`config.mk`:
```
export PLATFORM = asap7
export DESIGN_NAME = rx_frame_decoder
export DESIGN_NICKNAME = d
export VERILOG_FILES = /design/src/rtl/rx_frame_decoder.sv
export SDC_FILE = /design/constraint.sdc
export NUM_CORES = 1
export LEC_CHECK = 0
export BUFFER_PORTS_ARGS = -buffer_cell BUFx2_ASAP7_75t_R
export CAP_MARGIN = 10
export CORE_ASPECT_RATIO = 0.9
export CORE_MARGIN = 3
export CORE_UTILIZATION = 49
export CORNER = TC
export DETAILED_ROUTE_END_ITERATION = 7
export MAX_ROUTING_LAYER = M5
export PLACE_DENSITY = 0.75
export SLEW_MARGIN = 40
export SYNTH_ARGS = -nofsm -noshare
export SYNTH_HDL_FRONTEND = slang
export SYNTH_SLANG_ARGS = --single-unit
```
`constraint.sdc`:
```
# times in ps, capacitances in fF
create_clock -name clk -period 263 [get_ports clk]
set_input_delay 0 -clock clk [delete_from_list [all_inputs] [get_ports clk]]
set_output_delay 0 -clock clk [all_outputs]
set_load 1 [all_outputs]
```
`src/rtl/rx_frame_decoder.sv`:
```
// rx_frame_decoder: parses header/payload frames from a first-word fall-through rx FIFO
module rx_frame_decoder #(
    parameter logic [15:0] TIMEOUT_CYCLES = 16'd50000
) (
    input  logic        clk,
    input  logic        rst_n,
    input  logic [7:0]  rx_rdata,
    input  logic        rx_rempty,
    output logic        rx_rinc,
    output logic [5:0]  cmd,
    output logic [15:0] arg,
    output logic [1:0]  arg_len,
    output logic        valid,
    input  logic        accept,
    output logic        err_timeout,
    output logic        err_len
);
    typedef enum logic [1:0] {IDLE, MSB, LSB, OUT} state_t;
    state_t      state, state_nx;
    logic [15:0] tcnt, tcnt_nx;
    logic [5:0]  cmd_nx;
    logic [15:0] arg_nx;
    logic [1:0]  len_nx;
    logic        valid_nx, err_to_nx, err_len_nx;
    logic        waiting, expire;
    assign waiting = (state == MSB) || (state == LSB);
    assign expire  = waiting && rx_rempty && (tcnt == TIMEOUT_CYCLES - 16'd1);
    // next-state, byte capture, timeout counting and registered output values
    always_comb begin
        state_nx   = state;
        cmd_nx     = cmd;
        arg_nx     = arg;
        len_nx     = arg_len;
        valid_nx   = 1'b0;
        err_to_nx  = 1'b0;
        err_len_nx = 1'b0;
        rx_rinc    = rst_n && !rx_rempty && (state != OUT);
        tcnt_nx    = (waiting && rx_rempty && !expire) ? ((tcnt == 16'hFFFF) ? tcnt : tcnt + 16'd1) : 16'd0;
        case (state)
            IDLE: begin
                if (rx_rinc) begin
                    if (rx_rdata[7:6] == 2'd3) begin
                        err_len_nx = 1'b1;
                    end else begin
                        cmd_nx   = rx_rdata[5:0];
                        len_nx   = rx_rdata[7:6];
                        arg_nx   = 16'h0000;
                        state_nx = (rx_rdata[7:6] == 2'd0) ? OUT : MSB;
                    end
                end
            end
            MSB: begin
                if (rx_rinc) begin
                    arg_nx   = {rx_rdata, 8'h00};
                    state_nx = (arg_len == 2'd1) ? OUT : LSB;
                end else if (expire) begin
                    err_to_nx = 1'b1;
                    state_nx  = IDLE;
                end
            end
            LSB: begin
                if (rx_rinc) begin
                    arg_nx[7:0] = rx_rdata;
                    state_nx    = OUT;
                end else if (expire) begin
                    err_to_nx = 1'b1;
                    state_nx  = IDLE;
                end
            end
            OUT: begin
                if (valid && accept) state_nx = IDLE;
                else valid_nx = 1'b1;
            end
        endcase
    end
    // state and output registers with synchronous active-low reset
    always_ff @(posedge clk) begin
        if (!rst_n) begin
            state       <= IDLE;
            tcnt        <= 16'd0;
            cmd         <= 6'd0;
            arg         <= 16'd0;
            arg_len     <= 2'd0;
            valid       <= 1'b0;
            err_timeout <= 1'b0;
            err_len     <= 1'b0;
        end else begin
            state       <= state_nx;
            tcnt        <= tcnt_nx;
            cmd         <= cmd_nx;
            arg         <= arg_nx;
            arg_len     <= len_nx;
            valid       <= valid_nx;
            err_timeout <= err_to_nx;
            err_len     <= err_len_nx;
        end
    end
endmodule

```
After elaboration in Yosys (flattened, before gate mapping):

Index checks and enable logic that the tools add are counted.

* register bits: 45
* input bits: 12
* output and inout bits: 28
* word-level logic and storage cells: 66

* add/sub/neg operators: 1
* equality and inequality tests: 13
* multiplexer cells: 18
* bitwise logic cells: 3
* reductions and logical operators: 22

Operators by type and width (number)
* $mux W16: 3
* $eq A16 B16 Y1 const B: 2
* $pmux W8 S3: 1
* $add A16 B1 Y16 const B: 1
* $pmux W8 S2: 1
* $mux W2: 7
* $ne A2 B2 Y1 const B: 6
* $reduce_and A3 Y1: 3
* $mux W8: 1
* $pmux W2 S4: 1
* $eq A2 B2 Y1 const B: 3
* $logic_and A1 B1 Y1: 6
* $reduce_and A5 Y1: 1
* $eq A2 B1 Y1 const B: 2
* $logic_not A2 Y1: 2
* $mux W1: 4
* $reduce_and A2 Y1: 2
* $reduce_and A4 Y1: 1
* $not A1 Y1: 3
* $reduce_bool A3 Y1: 1
* $reduce_or A3 Y1: 1
* $logic_not A1 Y1: 2
* $reduce_bool A2 Y1: 1
* $reduce_or A2 Y1: 1
* $logic_or A1 B1 Y1: 1

Logic depth before layout (Yosys ltp):

Gate-level depths: netlist of the first run.

* depth in word-level cells: 7
* depth in mapped cells: 7
* depth with buffers taken out: 5

Least setup slack after synthesis of the first run:

OpenSTA, ideal clock, no wires.

* path type: reg-to-reg
* start point: register tcnt[8]
* end point: register tcnt[14]
* library setup time: 20.1 ps
* arrival time: 250.2 ps
* required time: 242.9 ps
* path slack: -7.3 ps
* stages on the path, launching flop included: 6
* path buffers: 0
* period minus slack after synthesis: 270.3 ps
* path through: DFFHQNx1 OR4x1 OR4x2 OR3x1 NAND2x1 AND3x2

* cells in the longest elaborated chain, start to end: 5
* elaborated cells between the ends (all ways): 7
* classes of those cells: 1 x add/sub; 2 x eq/ne; 4 x reduce/logical

Ends and longest elaborated chain
* from (decl): line 20 `logic [15:0] tcnt, tcnt_nx;`
* from (signal assigned): line 89 `tcnt <= tcnt_nx;`
* parallel branches: the longest is 5 deep, another holds $add A16 B1 Y16

Several ways; the timed one is not identified.
A chain may end at the register's enable or synchronous reset.

Final worst setup path of the first run:

* start point: register tcnt[7]
* end point: register tcnt[14]

Same word-level chain as after synthesis.

==> metrics.md, run 1 <==
| Metric | Value |
|---|---|
| Setup-violating endpoint count in the final report | 1 |
| RSZ-0062 raised after global routing | yes |
| M2 Resource Use GR | 10.1% |
| WP data arrival | 307 ps |
| Max Clock Freq | 3.79 GHz |
| Slew @ Worst Pin | 64.0 ps |
| Cell variety after synth | 27 |
| Hold Path Stages | 3 |
| Number of global-route vias before repair | 2143 |
| CTS Sinks | 45 |
| CP max FO | 4 |
| Deepest clock path buffer count | 2 |
| CP max-delay cell | DFFHQNx1 |
| Filler instances | 328 |
| Die Area | 193 sq um |
| Clk slew on worst S/H paths | 40 ps |
| Mapped Avg Cell Area | 0.127 sq um |
| Setup crit end kind | flip-flop |
| GRT busiest layer | M2 |
| Vias per std cell | 6.31 |
| Kind of critical path | flip-flop to flip-flop |
| Max_cap viols | 0 |
| Final core occ | 68.4% |
| Fin crit share | 100% |
| Multi-input gate area | 15.0 sq um |
| Clock H-tree levels | 2 |
| Setup tns final | -1.01 ps |
| Leading cell types in the layout, fill and taps excluded | BUFx2 (69), DFFHQNx1 (44), INVx1 (37), BUFx3 (29), NAND2x1 (18) |
| Outcome | complete, but fails checks |
| Pwr dens | 11000 nW/um^2 |
| P_leak | 40.2 nW |
| N_diodes | 0 |
| Largest net degree at the start of global routing | 18 |
| Crit-path cells | OR4x1 -> OR4x2 -> OR3x1 -> NAND2x1 -> AND3x2 |
| Dpl cells | 349 |
| Vias | 2430 |
| WL final | 687 microns |
| VDD IR max | 3110 uV |
| Global Route Usage Sum | 5.55% |
| WL M3 | 304 microns |
| Root Driver | BUFx2 |
| First-pass GRT wire length | 1.08 mm |
| Row cnt | 26 |
| WP depth | 5 |
| Pre-CTS setup slack | -3.05 ps |
| FF+latch area | 13.1 sq um |
| Netlist Area Pre-Place | 30.6 sq um |
| Yosys warns | 1 |
| Clock skew | 4.82 ps |
| Worst Hold Class | input port to flip-flop |
| Gate Count Post-Synth | 242 |
| Final GP Congestion | 0.557 |
| DP HPWL | 516 microns |
| CP peak stage delay | 69 ps |
| Drt drc | 0 |
| Syn_nets | 254 |
| Sequential share of the synthesized area | 42.9% |
| Slew headroom | 80.0% |
| DR WL/cell | 1.78 microns |
| Yosys reg bits | 45 |
| Post-DRT Antenna Nets | 0 |
| Worst-Skew Late Latency | 55 ps |
| Die Ht | 13.5 microns |
| CP Launch Type | flip-flop |
| Die span in x | 14.3 microns |
| Worst reg-to-reg path cell count | 5 |
| Cts bufs inserted | 5 |
| Layout cell share with drive strength beyond 1 | 47.7% |
| Slew Limit Fails | 0 |
| M4 global-route usage | 1.46% |
| # nets final | 344 |
| Worst path top cell family by delay | simple AND/OR/NAND/NOR gates |
| Commonest non-fill, non-tap cell in the layout | BUFx2 |
| CTS tree | done |
| GR Util M3 | 7.71% |
| Synthesis-to-finish area growth | 29.5% |
| # IOs | 40 |
| Buffer and inverter count on the worst path | 0 |
| TritonRoute pass-1 iters | 3 |
| M2 wire length | 292 microns |
| Grt total ovfl | 0 |
| Post-route minimum period | 264 ps |
| Post-route setup slack | -1.01 ps |
| Failing checks | setup timing |
| Initial DRC count | 31 |
| Initial core utilization | 52.8% |
| Worst EP required | 306 ps |
| Core area | 58.0 sq um |
| Finished Layout Cells | 385 |
| M4 wire length | 61 microns |
| Final hold violation count | 0 |
| Port bufs | 39 |
-- metrics by stage --
step	hold WS (ps)	area [sq um]	power [mW]
global route	0.235	39.7	0.447
CTS	0.497	39.6	0.436
finish	3.65	39.7	0.436
global placement	38.7	36.6	0.315
floorplan	17.0	30.6	0.292
detailed placement	38.8	36.6	0.316
-- final timing paths --
path	start	to	slack (ps)
worst max register to register	tcnt[7]	tcnt[14]	-1
worst min-delay path	rx_rdata[7]	arg_len[1]	4
worst max-delay path	tcnt[7]	tcnt[14]	-1
worst min register to register	valid	valid	73
-- report_power, final --
part / switching (mW) / leakage, nW / total (mW) / internal [mW]
sequential: 0.00706 / 9.96 / 0.224 / 0.216
combinational: 0.0458 / 29.2 / 0.0942 / 0.0484
clock: 0.0632 / 1.02 / 0.118 / 0.0548
total: 0.116 / 40.2 / 0.436 / 0.320
-- registers in the layout, summed over array words and instances, names as in the netlist --
name	count
cmd	6
tcnt	16
state	2
valid	1
arg_len	2
err_len	1
arg	16
err_timeout	1
-- synthesized netlist by cell type --
cell	number	share of area (%)
AND4x1	12	4.0
OR4x2	1	0.38
OR3x1	9	2.6
NOR2x1	12	3.4
BUFx3	2	0.57
AND3x2	1	0.33
AO21x1	6	1.7
AND2x2	16	4.6
OR2x2	6	1.7
INVx1	37	5.3
XOR2x2	4	2.1
OR5x1	2	0.76
AND5x1	1	0.38
BUFx2	10	2.4
NAND2x1	18	5.1
OR5x2	1	0.43
NOR3x1	1	0.52
OA22x2	1	0.48
AOI21x1	1	0.38
AND3x1	9	2.6
DFFHQNx1	45	43
AO22x1	8	3.4
OAI21x1	6	2.3
NAND3x1	1	0.52
OA211x2	11	4.2
OA21x2	14	4.7
OR4x1	7	2.3
-- cell type report --
cell class                      count  area share (%)
Sequential cell                    45            33.1
Inverter                           37            4.08
Timing Repair Buffer               95            19.1
Multi-Input combinational cell    148            37.8
Tap cell                           52            3.82
Clock buffer                        8            2.13
-- worst min-delay path, delay by kind of cell --
family | cells | cell delay [ps]
buf+inv | 2 | 43
compound gates | 1 | 35
-- logic make-up after synthesis --
group / count (synthesis) / synth area share, %
AND/OR/NAND/NOR: 97 / 29.7
buffers and inverters: 49 / 8.24
AO/OA/AOI/OAI: 47 / 17.1
flip-flops: 45 / 42.9
XOR/XNOR: 4 / 2.10
-- layer usage --
metal / vias to the layer above / share of wire [%]
M1: 996 / -
M2: 1264 / 43
M3: 140 / 44
M4: 30 / 8.9
M5: 0 / 4.1
M6: 0 / 0
M7: - / 0
-- timing repair --
action	CTS	global route
endpoints found under the hold margin	28	0
hold buffers	24	0
pin swaps	3	2
gates cloned	0	0
endpoints found under the setup margin	3	2
setup buffers	3	1
resized for setup	1	0
(Power assumes the default switching activity.)
==> run 2, diff against run 1 <==
- ABC_AREA: not set -> 1
- RECOVER_POWER: not set -> 25
==> metrics.md, run 2 <==
| Metric | Value |
|---|---|
| Drt drc | 0 (unchanged) |
| N_diodes | 0 (unchanged) |
| CP max FO | 9 (+5) |
| Layout cell share with drive strength beyond 1 | 50.5% (+2.7 points) |
| Post-synthesis compound-gate area fraction | 25.3% (+8.2 points) |
| Synth top area cells | DFFHQNx1 (41%), OA21x2 (11%), AOI21x1 (5.8%), INVx1 (5.7%), NOR2x1 (4.9%) |
| XOR/XNOR Fraction of Synth Area | 5.95% (+3.9 points) |
| Clock H-tree levels | 2 (unchanged) |
| Largest family of logic cells by synthesized area | compound AO/OA/AOI/OAI gates |
| Cts bufs inserted | 5 (unchanged) |
| # resized after CTS | 0 (-1) |
| Kind of critical path | flip-flop to flip-flop |
| Top Registers | arg (16), tcnt (16), cmd (6) |
| Post-synth top cells | DFFHQNx1 (45), INVx1 (42), OA21x2 (35) |
| M2 wire length | 266 microns (-8.9%) |
| Deepest clock path buffer count | 2 (unchanged) |
| M4 wire length | 60 microns (-1.6%) |
| CP Launch Type | flip-flop |
| Reg2reg setup slack | 4 ps (+5 ps) |
| Slew headroom | 78.9% (-1.1 points) |
| Clock skew | 5.61 ps (+0.796 ps) |
| Top FF cell, synth | DFFHQNx1 |
| Cell variety after synth | 27 (unchanged) |
| Final core occ | 64.6% (-3.8 points) |
| Largest net degree at the start of global routing | 27 (+9) |
| Vias per std cell | 6.01 (-4.8%) |
| Setup crit end kind | flip-flop |
| WP data arrival | 317 ps (+10 ps) |
| # nets final | 342 (-0.58%) |
| Vias | 2313 (-4.8%) |
| Initial DRC count | 41 (+32%) |
| Worst Hold Class | input port to flip-flop |
| Global Route Usage Sum | 5.23% (-0.33 points) |
| Die Ht | 13.7 microns (+1.5%) |
| Hold Path Stages | 4 (+1) |
| WL final | 671 microns (-2.3%) |
| Multi-input gate area | 16.0 sq um (+6.6%) |
| Final hold violation count | 0 (unchanged) |
| Root Driver | BUFx2 |
| Syn_nets | 258 (+1.6%) |
| Gate Count Post-Synth | 246 (+1.7%) |
| VDD IR max | 3190 uV (+2.4%) |
| Netlist Area Pre-Place | 32.3 sq um (+5.6%) |
| Port bufs | 39 (unchanged) |
| Mapped Avg Cell Area | 0.131 sq um (+3.9%) |
| Die span in x | 14.6 microns (+1.6%) |
| Setup-violating endpoint count in the final report | 0 (-1) |
| DR WL/cell | 1.74 microns (-2.3%) |
| DP HPWL | 496 microns (-3.9%) |
| Worst reg-to-reg path cell count | 8 (+3) |
| Yosys reg bits | 45 (unchanged) |
| CTS Sinks | 45 (unchanged) |
| Die Area | 200 sq um (+3.2%) |
| Row cnt | 27 (+3.8%) |
| Hold path endpoint | err_len |
| Pwr dens | 11700 nW/um^2 (+6.9%) |
| Max Used Layer | M5 |
| Most frequent cell after synthesis | DFFHQNx1 |
| WL M3 | 306 microns (+0.66%) |
| Final GP Congestion | 0.593 (+6.5%) |
| Share of the synthesized area in the top cell type | 40.6% (-2.3 points) |
| Critical hold path startpoint | rx_rempty |
| P_leak | 38.6 nW (-4.0%) |
| Adder-cell area share of the yosys netlist | 0% (unchanged) |
| Synthesis-to-finish area growth | 24.3% |
| Commonest non-fill, non-tap cell in the layout | BUFx2 |
| Synth area leader | DFFHQNx1 |
| R2R Path Start | tcnt[2] |
| Slew Limit Fails | 0 (unchanged) |
| Number of global-route vias before repair | 2148 (+0.23%) |
| Leading cell types in the layout, fill and taps excluded | BUFx2 (76), DFFHQNx1 (45), INVx1 (42), OA21x2 (35), NOR2x1 (18) |
| Post-DRT Antenna Nets | 0 (unchanged) |
| Slew @ Worst Pin | 67.4 ps (+3.43 ps) |
| Setup tns final | 0 ps (+1.01 ps) |
| TritonRoute pass-1 iters | 2 (-1) |
| Max_cap viols | 0 (unchanged) |
| Max Clock Freq | 3.85 GHz (+1.8%) |
| Grt total ovfl | 0 (unchanged) |
| # IOs | 40 (unchanged) |
| Initial core utilization | 52.0% (-0.80 points) |
| PnR Total Power | 0.472 mW (+8.3%) |
| Yosys warns | 1 (unchanged) |
| Worst EP required | 321 ps (+14 ps) |
| Core area | 62.2 sq um (+7.2%) |
| Worst-Skew Late Latency | 56 ps (about the same) |
| Fin crit share | 98.7% (-1.7 points) |
| Sequential share of the synthesized area | 40.6% (-2.3 points) |
| First-pass GRT wire length | 1.04 mm (-3.3%) |
| Simple-gate share of the synthesized area | 18.1% (-12 points) |
| FF+latch area | 13.1 sq um (-0.11%) |
| Post-route minimum period | 259 ps (-4.54 ps) |
| Outcome | finished clean |
| Asr flop ratio synth | 0% (unchanged) |
| CTS tree | done |
| Filler instances | 325 (-0.91%) |
| RR Endpoint | tcnt[6] |
| Clk slew on worst S/H paths | 40 ps (about the same) |
==> run 2: through the flow <==
step	cells	hold WS, ps	setup slack [ps]	cell area [sq um]
6_report	385	2.94	3.54	40.2
3_3_place_gp	337	29.1	13.1	36.2
3_5_place_dp	337	30.2	5.44	36.2
4_1_cts	374	0.179	1.17	39.2
2_1_floorplan	246	10.8	12.2	32.3
5_1_grt	385	0.630	-4.66	40.2
==> run 2: critical path: stages (launching register included) <==
cell and delay, ps:
DFFHQNx1 68, NOR2x1 27, NAND3x2 29, NOR3x2 27, NAND3x2 22, NOR2x1 19, NAND2x2 25, BUFx6f 27
AOI21x1 11
==> run 2: area by class of cell <==
cell class	count	area share (%)
sequential	45	32.7
inverter	46	5.26
timing repair buffer	86	16.3
tap	54	3.92
clock buffer	8	2.10
multi-input combinational	146	39.7
==> run 2: report_power, final <==
group / switching [mW] / internal (mW)
Clock: 0.0637 / 0.0549
Combinational: 0.0639 / 0.0593
Sequential: 0.00692 / 0.223
==> run 2: cells by family (layout without fill, tap and decap cells) <==
kind of cell | count (synthesis) | in the layout
AOI/OAI and AO/OA | 77 | 77
xor gates and xnor gates | 12 | 12
buffers and inverters | 55 | 140
DFF | 45 | 45
and+or+nand+nor | 57 | 57
==> run 2: routing by layer <==
metal	vias up	track usage [%]
M2	1208	8.83
M5	0	1.69
M7	-	-
M4	46	1.78
M6	0	-
M1	954	-
M3	105	7.34
==> run 2: worst max-delay path by stage <==
stage                     slack, ps  endpoint      from
final                             4   tcnt[6]   tcnt[2]
after global routing             -5   tcnt[1]   tcnt[2]
after CTS                         1   tcnt[3]   tcnt[2]
after detailed placement          5   tcnt[5]   tcnt[2]
after global placement           13   tcnt[1]   tcnt[2]
after floorplan                  12  tcnt[15]  state[1]
==> run 2: what timing repair did <==
item                                   CTS  global route
endpoints found under the hold margin   28             2
setup buffers                            0             9
setup endpoints to repair                0            22
hold buffers                            29             2
==> run 3, diff against run 2 <==
- PLACE_DENSITY: 0.75 -> 0.72
- clock period: 263 -> 265 ps (I/O delays scaled with it)
==> metrics.md, run 3 (synthesis results as in run 2) <==
| Metric | Value |
|---|---|
| Outcome | finished clean |
| Die span in x | 14.6 microns (unchanged) |
| Die Ht | 13.7 microns (unchanged) |
| Setup crit end kind | flip-flop |
| Row cnt | 27 (unchanged) |
| CTS tree | done |
| Sequential Power Share | 50.6% (+1.8 points) |
| DP HPWL | 496 microns (about the same) |
| PnR Total Power | 0.451 mW (-4.5%) |
| Die Area | 200 sq um (unchanged) |
| Number of global-route vias before repair | 2167 (+0.88%) |
| Kind of critical path | flip-flop to flip-flop |
| Slew Limit Fails | 0 (unchanged) |
| M2 wire length | 266 microns (unchanged) |
| First-pass GRT wire length | 1.05 mm (+0.58%) |
| Slew @ Worst Pin | 68.4 ps (+0.976 ps) |
| Grt total ovfl | 0 (unchanged) |
| Crit-path cells | NOR2x1 -> NAND3x2 -> NOR3x2 -> NAND3x2 -> NOR2x1 -> NAND2x2 -> BUFx6f -> AOI21x1 |
| Worst path top cell family by delay | simple AND/OR/NAND/NOR gates |
| Reg2reg setup slack | 13 ps (+10 ps) |
| Post-route minimum period | 252 ps (-7.76 ps) |
| Leading cell types in the layout, fill and taps excluded | BUFx2 (74), DFFHQNx1 (45), INVx1 (42), OA21x2 (35), NOR2x1 (18) |
| Initial core utilization | 52.0% (unchanged) |
| Clk slew on worst S/H paths | 39 ps (about the same) |
| Final hold slack | 1.32 ps (-1.62 ps) |
| Worst EP required | 320 ps (about the same) |
| Filler instances | 342 (+5.2%) |
| CP peak stage delay | 68 ps (about the same) |
| Hold path endpoint | arg_len[0] |
| TritonRoute pass-1 iters | 4 (+2) |
| Core area | 62.2 sq um (unchanged) |
| FF+latch area | 13.1 sq um (unchanged) |
| Post-DRT Antenna Nets | 0 (unchanged) |
| P_int | 0.317 mW (-6.1%) |
| WL final | 653 microns (-2.7%) |
| Vias per std cell | 5.86 (-2.4%) |
| CTS Sinks | 45 (unchanged) |
| WL M3 | 288 microns (-5.9%) |
| Hold Path Stages | 4 (unchanged) |
| Comb power frac | 27.4% (+1.3 points) |
| Fin crit share | 95.0% (-3.7 points) |
| Root Driver | BUFx2 |
| Cts bufs inserted | 5 (unchanged) |
| Clock skew | 5.47 ps (-0.147 ps) |
| Setup-violating endpoint count in the final report | 0 (unchanged) |
| R2R Path Start | tcnt[2] |
| Multi-input gate area | 16.0 sq um (unchanged) |
| Deepest clock path buffer count | 2 (unchanged) |
| Critical hold path startpoint | rx_rdata[6] |
| Clock group share of total power | 22.1% (-3.0 points) |
| Switching share of power | 29.7% (+1.2 points) |
| # nets final | 337 (-1.5%) |
| Final hold violation count | 0 (unchanged) |
| Top Registers | arg (16), tcnt (16), cmd (6) |
| Initial DRC count | 53 (+29%) |
| Drt drc | 0 (unchanged) |
| Pwr dens | 11400 nW/um^2 (-3.1%) |
| Commonest non-fill, non-tap cell in the layout | BUFx2 |
| Vias | 2222 (-3.9%) |
| Layout cell share with drive strength beyond 1 | 49.5% (-0.91 points) |
| Worst reg-to-reg path cell count | 8 (unchanged) |
| Port bufs | 39 (unchanged) |
| CP Launch Type | flip-flop |
| Slew headroom | 78.6% (-0.31 points) |
| Buffer and inverter count on the worst path | 1 (unchanged) |
| DR WL/cell | 1.72 microns (-1.1%) |
| VDD IR max | 3370 uV (+5.8%) |
| Worst-Skew Late Latency | 55 ps (about the same) |
| # IOs | 40 (unchanged) |
| CP max FO | 7 (-2) |
| Final GP Congestion | 0.580 (-2.3%) |
| Max Clock Freq | 3.97 GHz (+3.1%) |
| Max_cap viols | 0 (unchanged) |
| Largest net degree at the start of global routing | 27 (unchanged) |
| N_diodes | 0 (unchanged) |
| M4 wire length | 72 microns (+20%) |
| CP max-delay cell | DFFHQNx1 |
| P_leak | 37.6 nW (-2.6%) |
| Worst Hold Class | input port to flip-flop |
| RR Endpoint | tcnt[7] |
| Clock H-tree levels | 2 (unchanged) |
| Global Route Usage Sum | 5.22% (about the same) |
| WP data arrival | 307 ps (-10 ps) |
| Net Sw Power | 0.134 mW (-0.51%) |
| Synthesis-to-finish area growth | 22.5% |
==> run 3: changes by cell type in the layout (fill, tap and decap cells not counted), sizes merged <==
cell / change
BUF: -7
INV: +1
==> run 3: through the flow <==
stage	TNS (ps)	instances	worst slack [ps]	cell area, sq um	utilization, %
after floorplan	0	246	14.2	32.3	-
after global placement	0	338	15.3	36.3	58.4
after detailed placement	0	338	9.96	36.3	58.4
after CTS	0	375	5.64	39.1	62.9
after global routing	-0.0370	379	-0.0370	39.6	63.7
final	0	379	13.3	39.6	63.7
==> run 3: area by class of cell <==
class	instances	share of cell area (%)
clock buffer	6	1.44
clock inverter	1	0.184
inverter	46	5.34
multi-input combinational	146	40.3
sequential	45	33.1
tap	54	3.97
timing repair buffer	81	15.6
==> run 3: how the worst max path moves through the flow <==
stage	startpoint	to	depth (start not counted)
floorplan	state[1]	tcnt[15]	7
global placement	tcnt[2]	tcnt[2]	7
detailed placement	tcnt[2]	tcnt[7]	7
CTS	tcnt[2]	tcnt[12]	7
global route	tcnt[2]	tcnt[12]	8
finish	tcnt[2]	tcnt[7]	8
==> run 3: timing repair <==
| item | 4_1_cts | 5_1_grt |
|---|---|---|
| resized for setup | 0 | 0 |
| hold endpoints to repair | 28 | 0 |
| setup endpoints to repair | 0 | 13 |
| hold buffers | 30 | 0 |
| setup buffers | 0 | 4 |
==> run 3: power groups by stage <==
stage | clock [mW] | combinational, mW | sequential (mW)
2_1_floorplan | 0 | 0.0842 | 0.239
3_3_place_gp | 0 | 0.114 | 0.237
3_5_place_dp | 0 | 0.115 | 0.238
4_1_cts | 0.101 | 0.124 | 0.228
5_1_grt | 0.106 | 0.131 | 0.229
6_report | 0.0996 | 0.123 | 0.228
==> run 3: routing by layer <==
layer / vias up / part of all wire [%] / track usage (%)
M1: 943 / - / -
M2: 1161 / 41 / 8.90
M3: 87 / 44 / 7.28
M4: 31 / 11 / 2.09
M5: 0 / 3.8 / 1.38
M6: 0 / 0 / -
M7: - / 0 / -
==> run 3: worst min-delay path, delay by kind of cell <==
family | cells | cell delay (ps)
buf+inv | 2 | 37
compound gates | 2 | 40
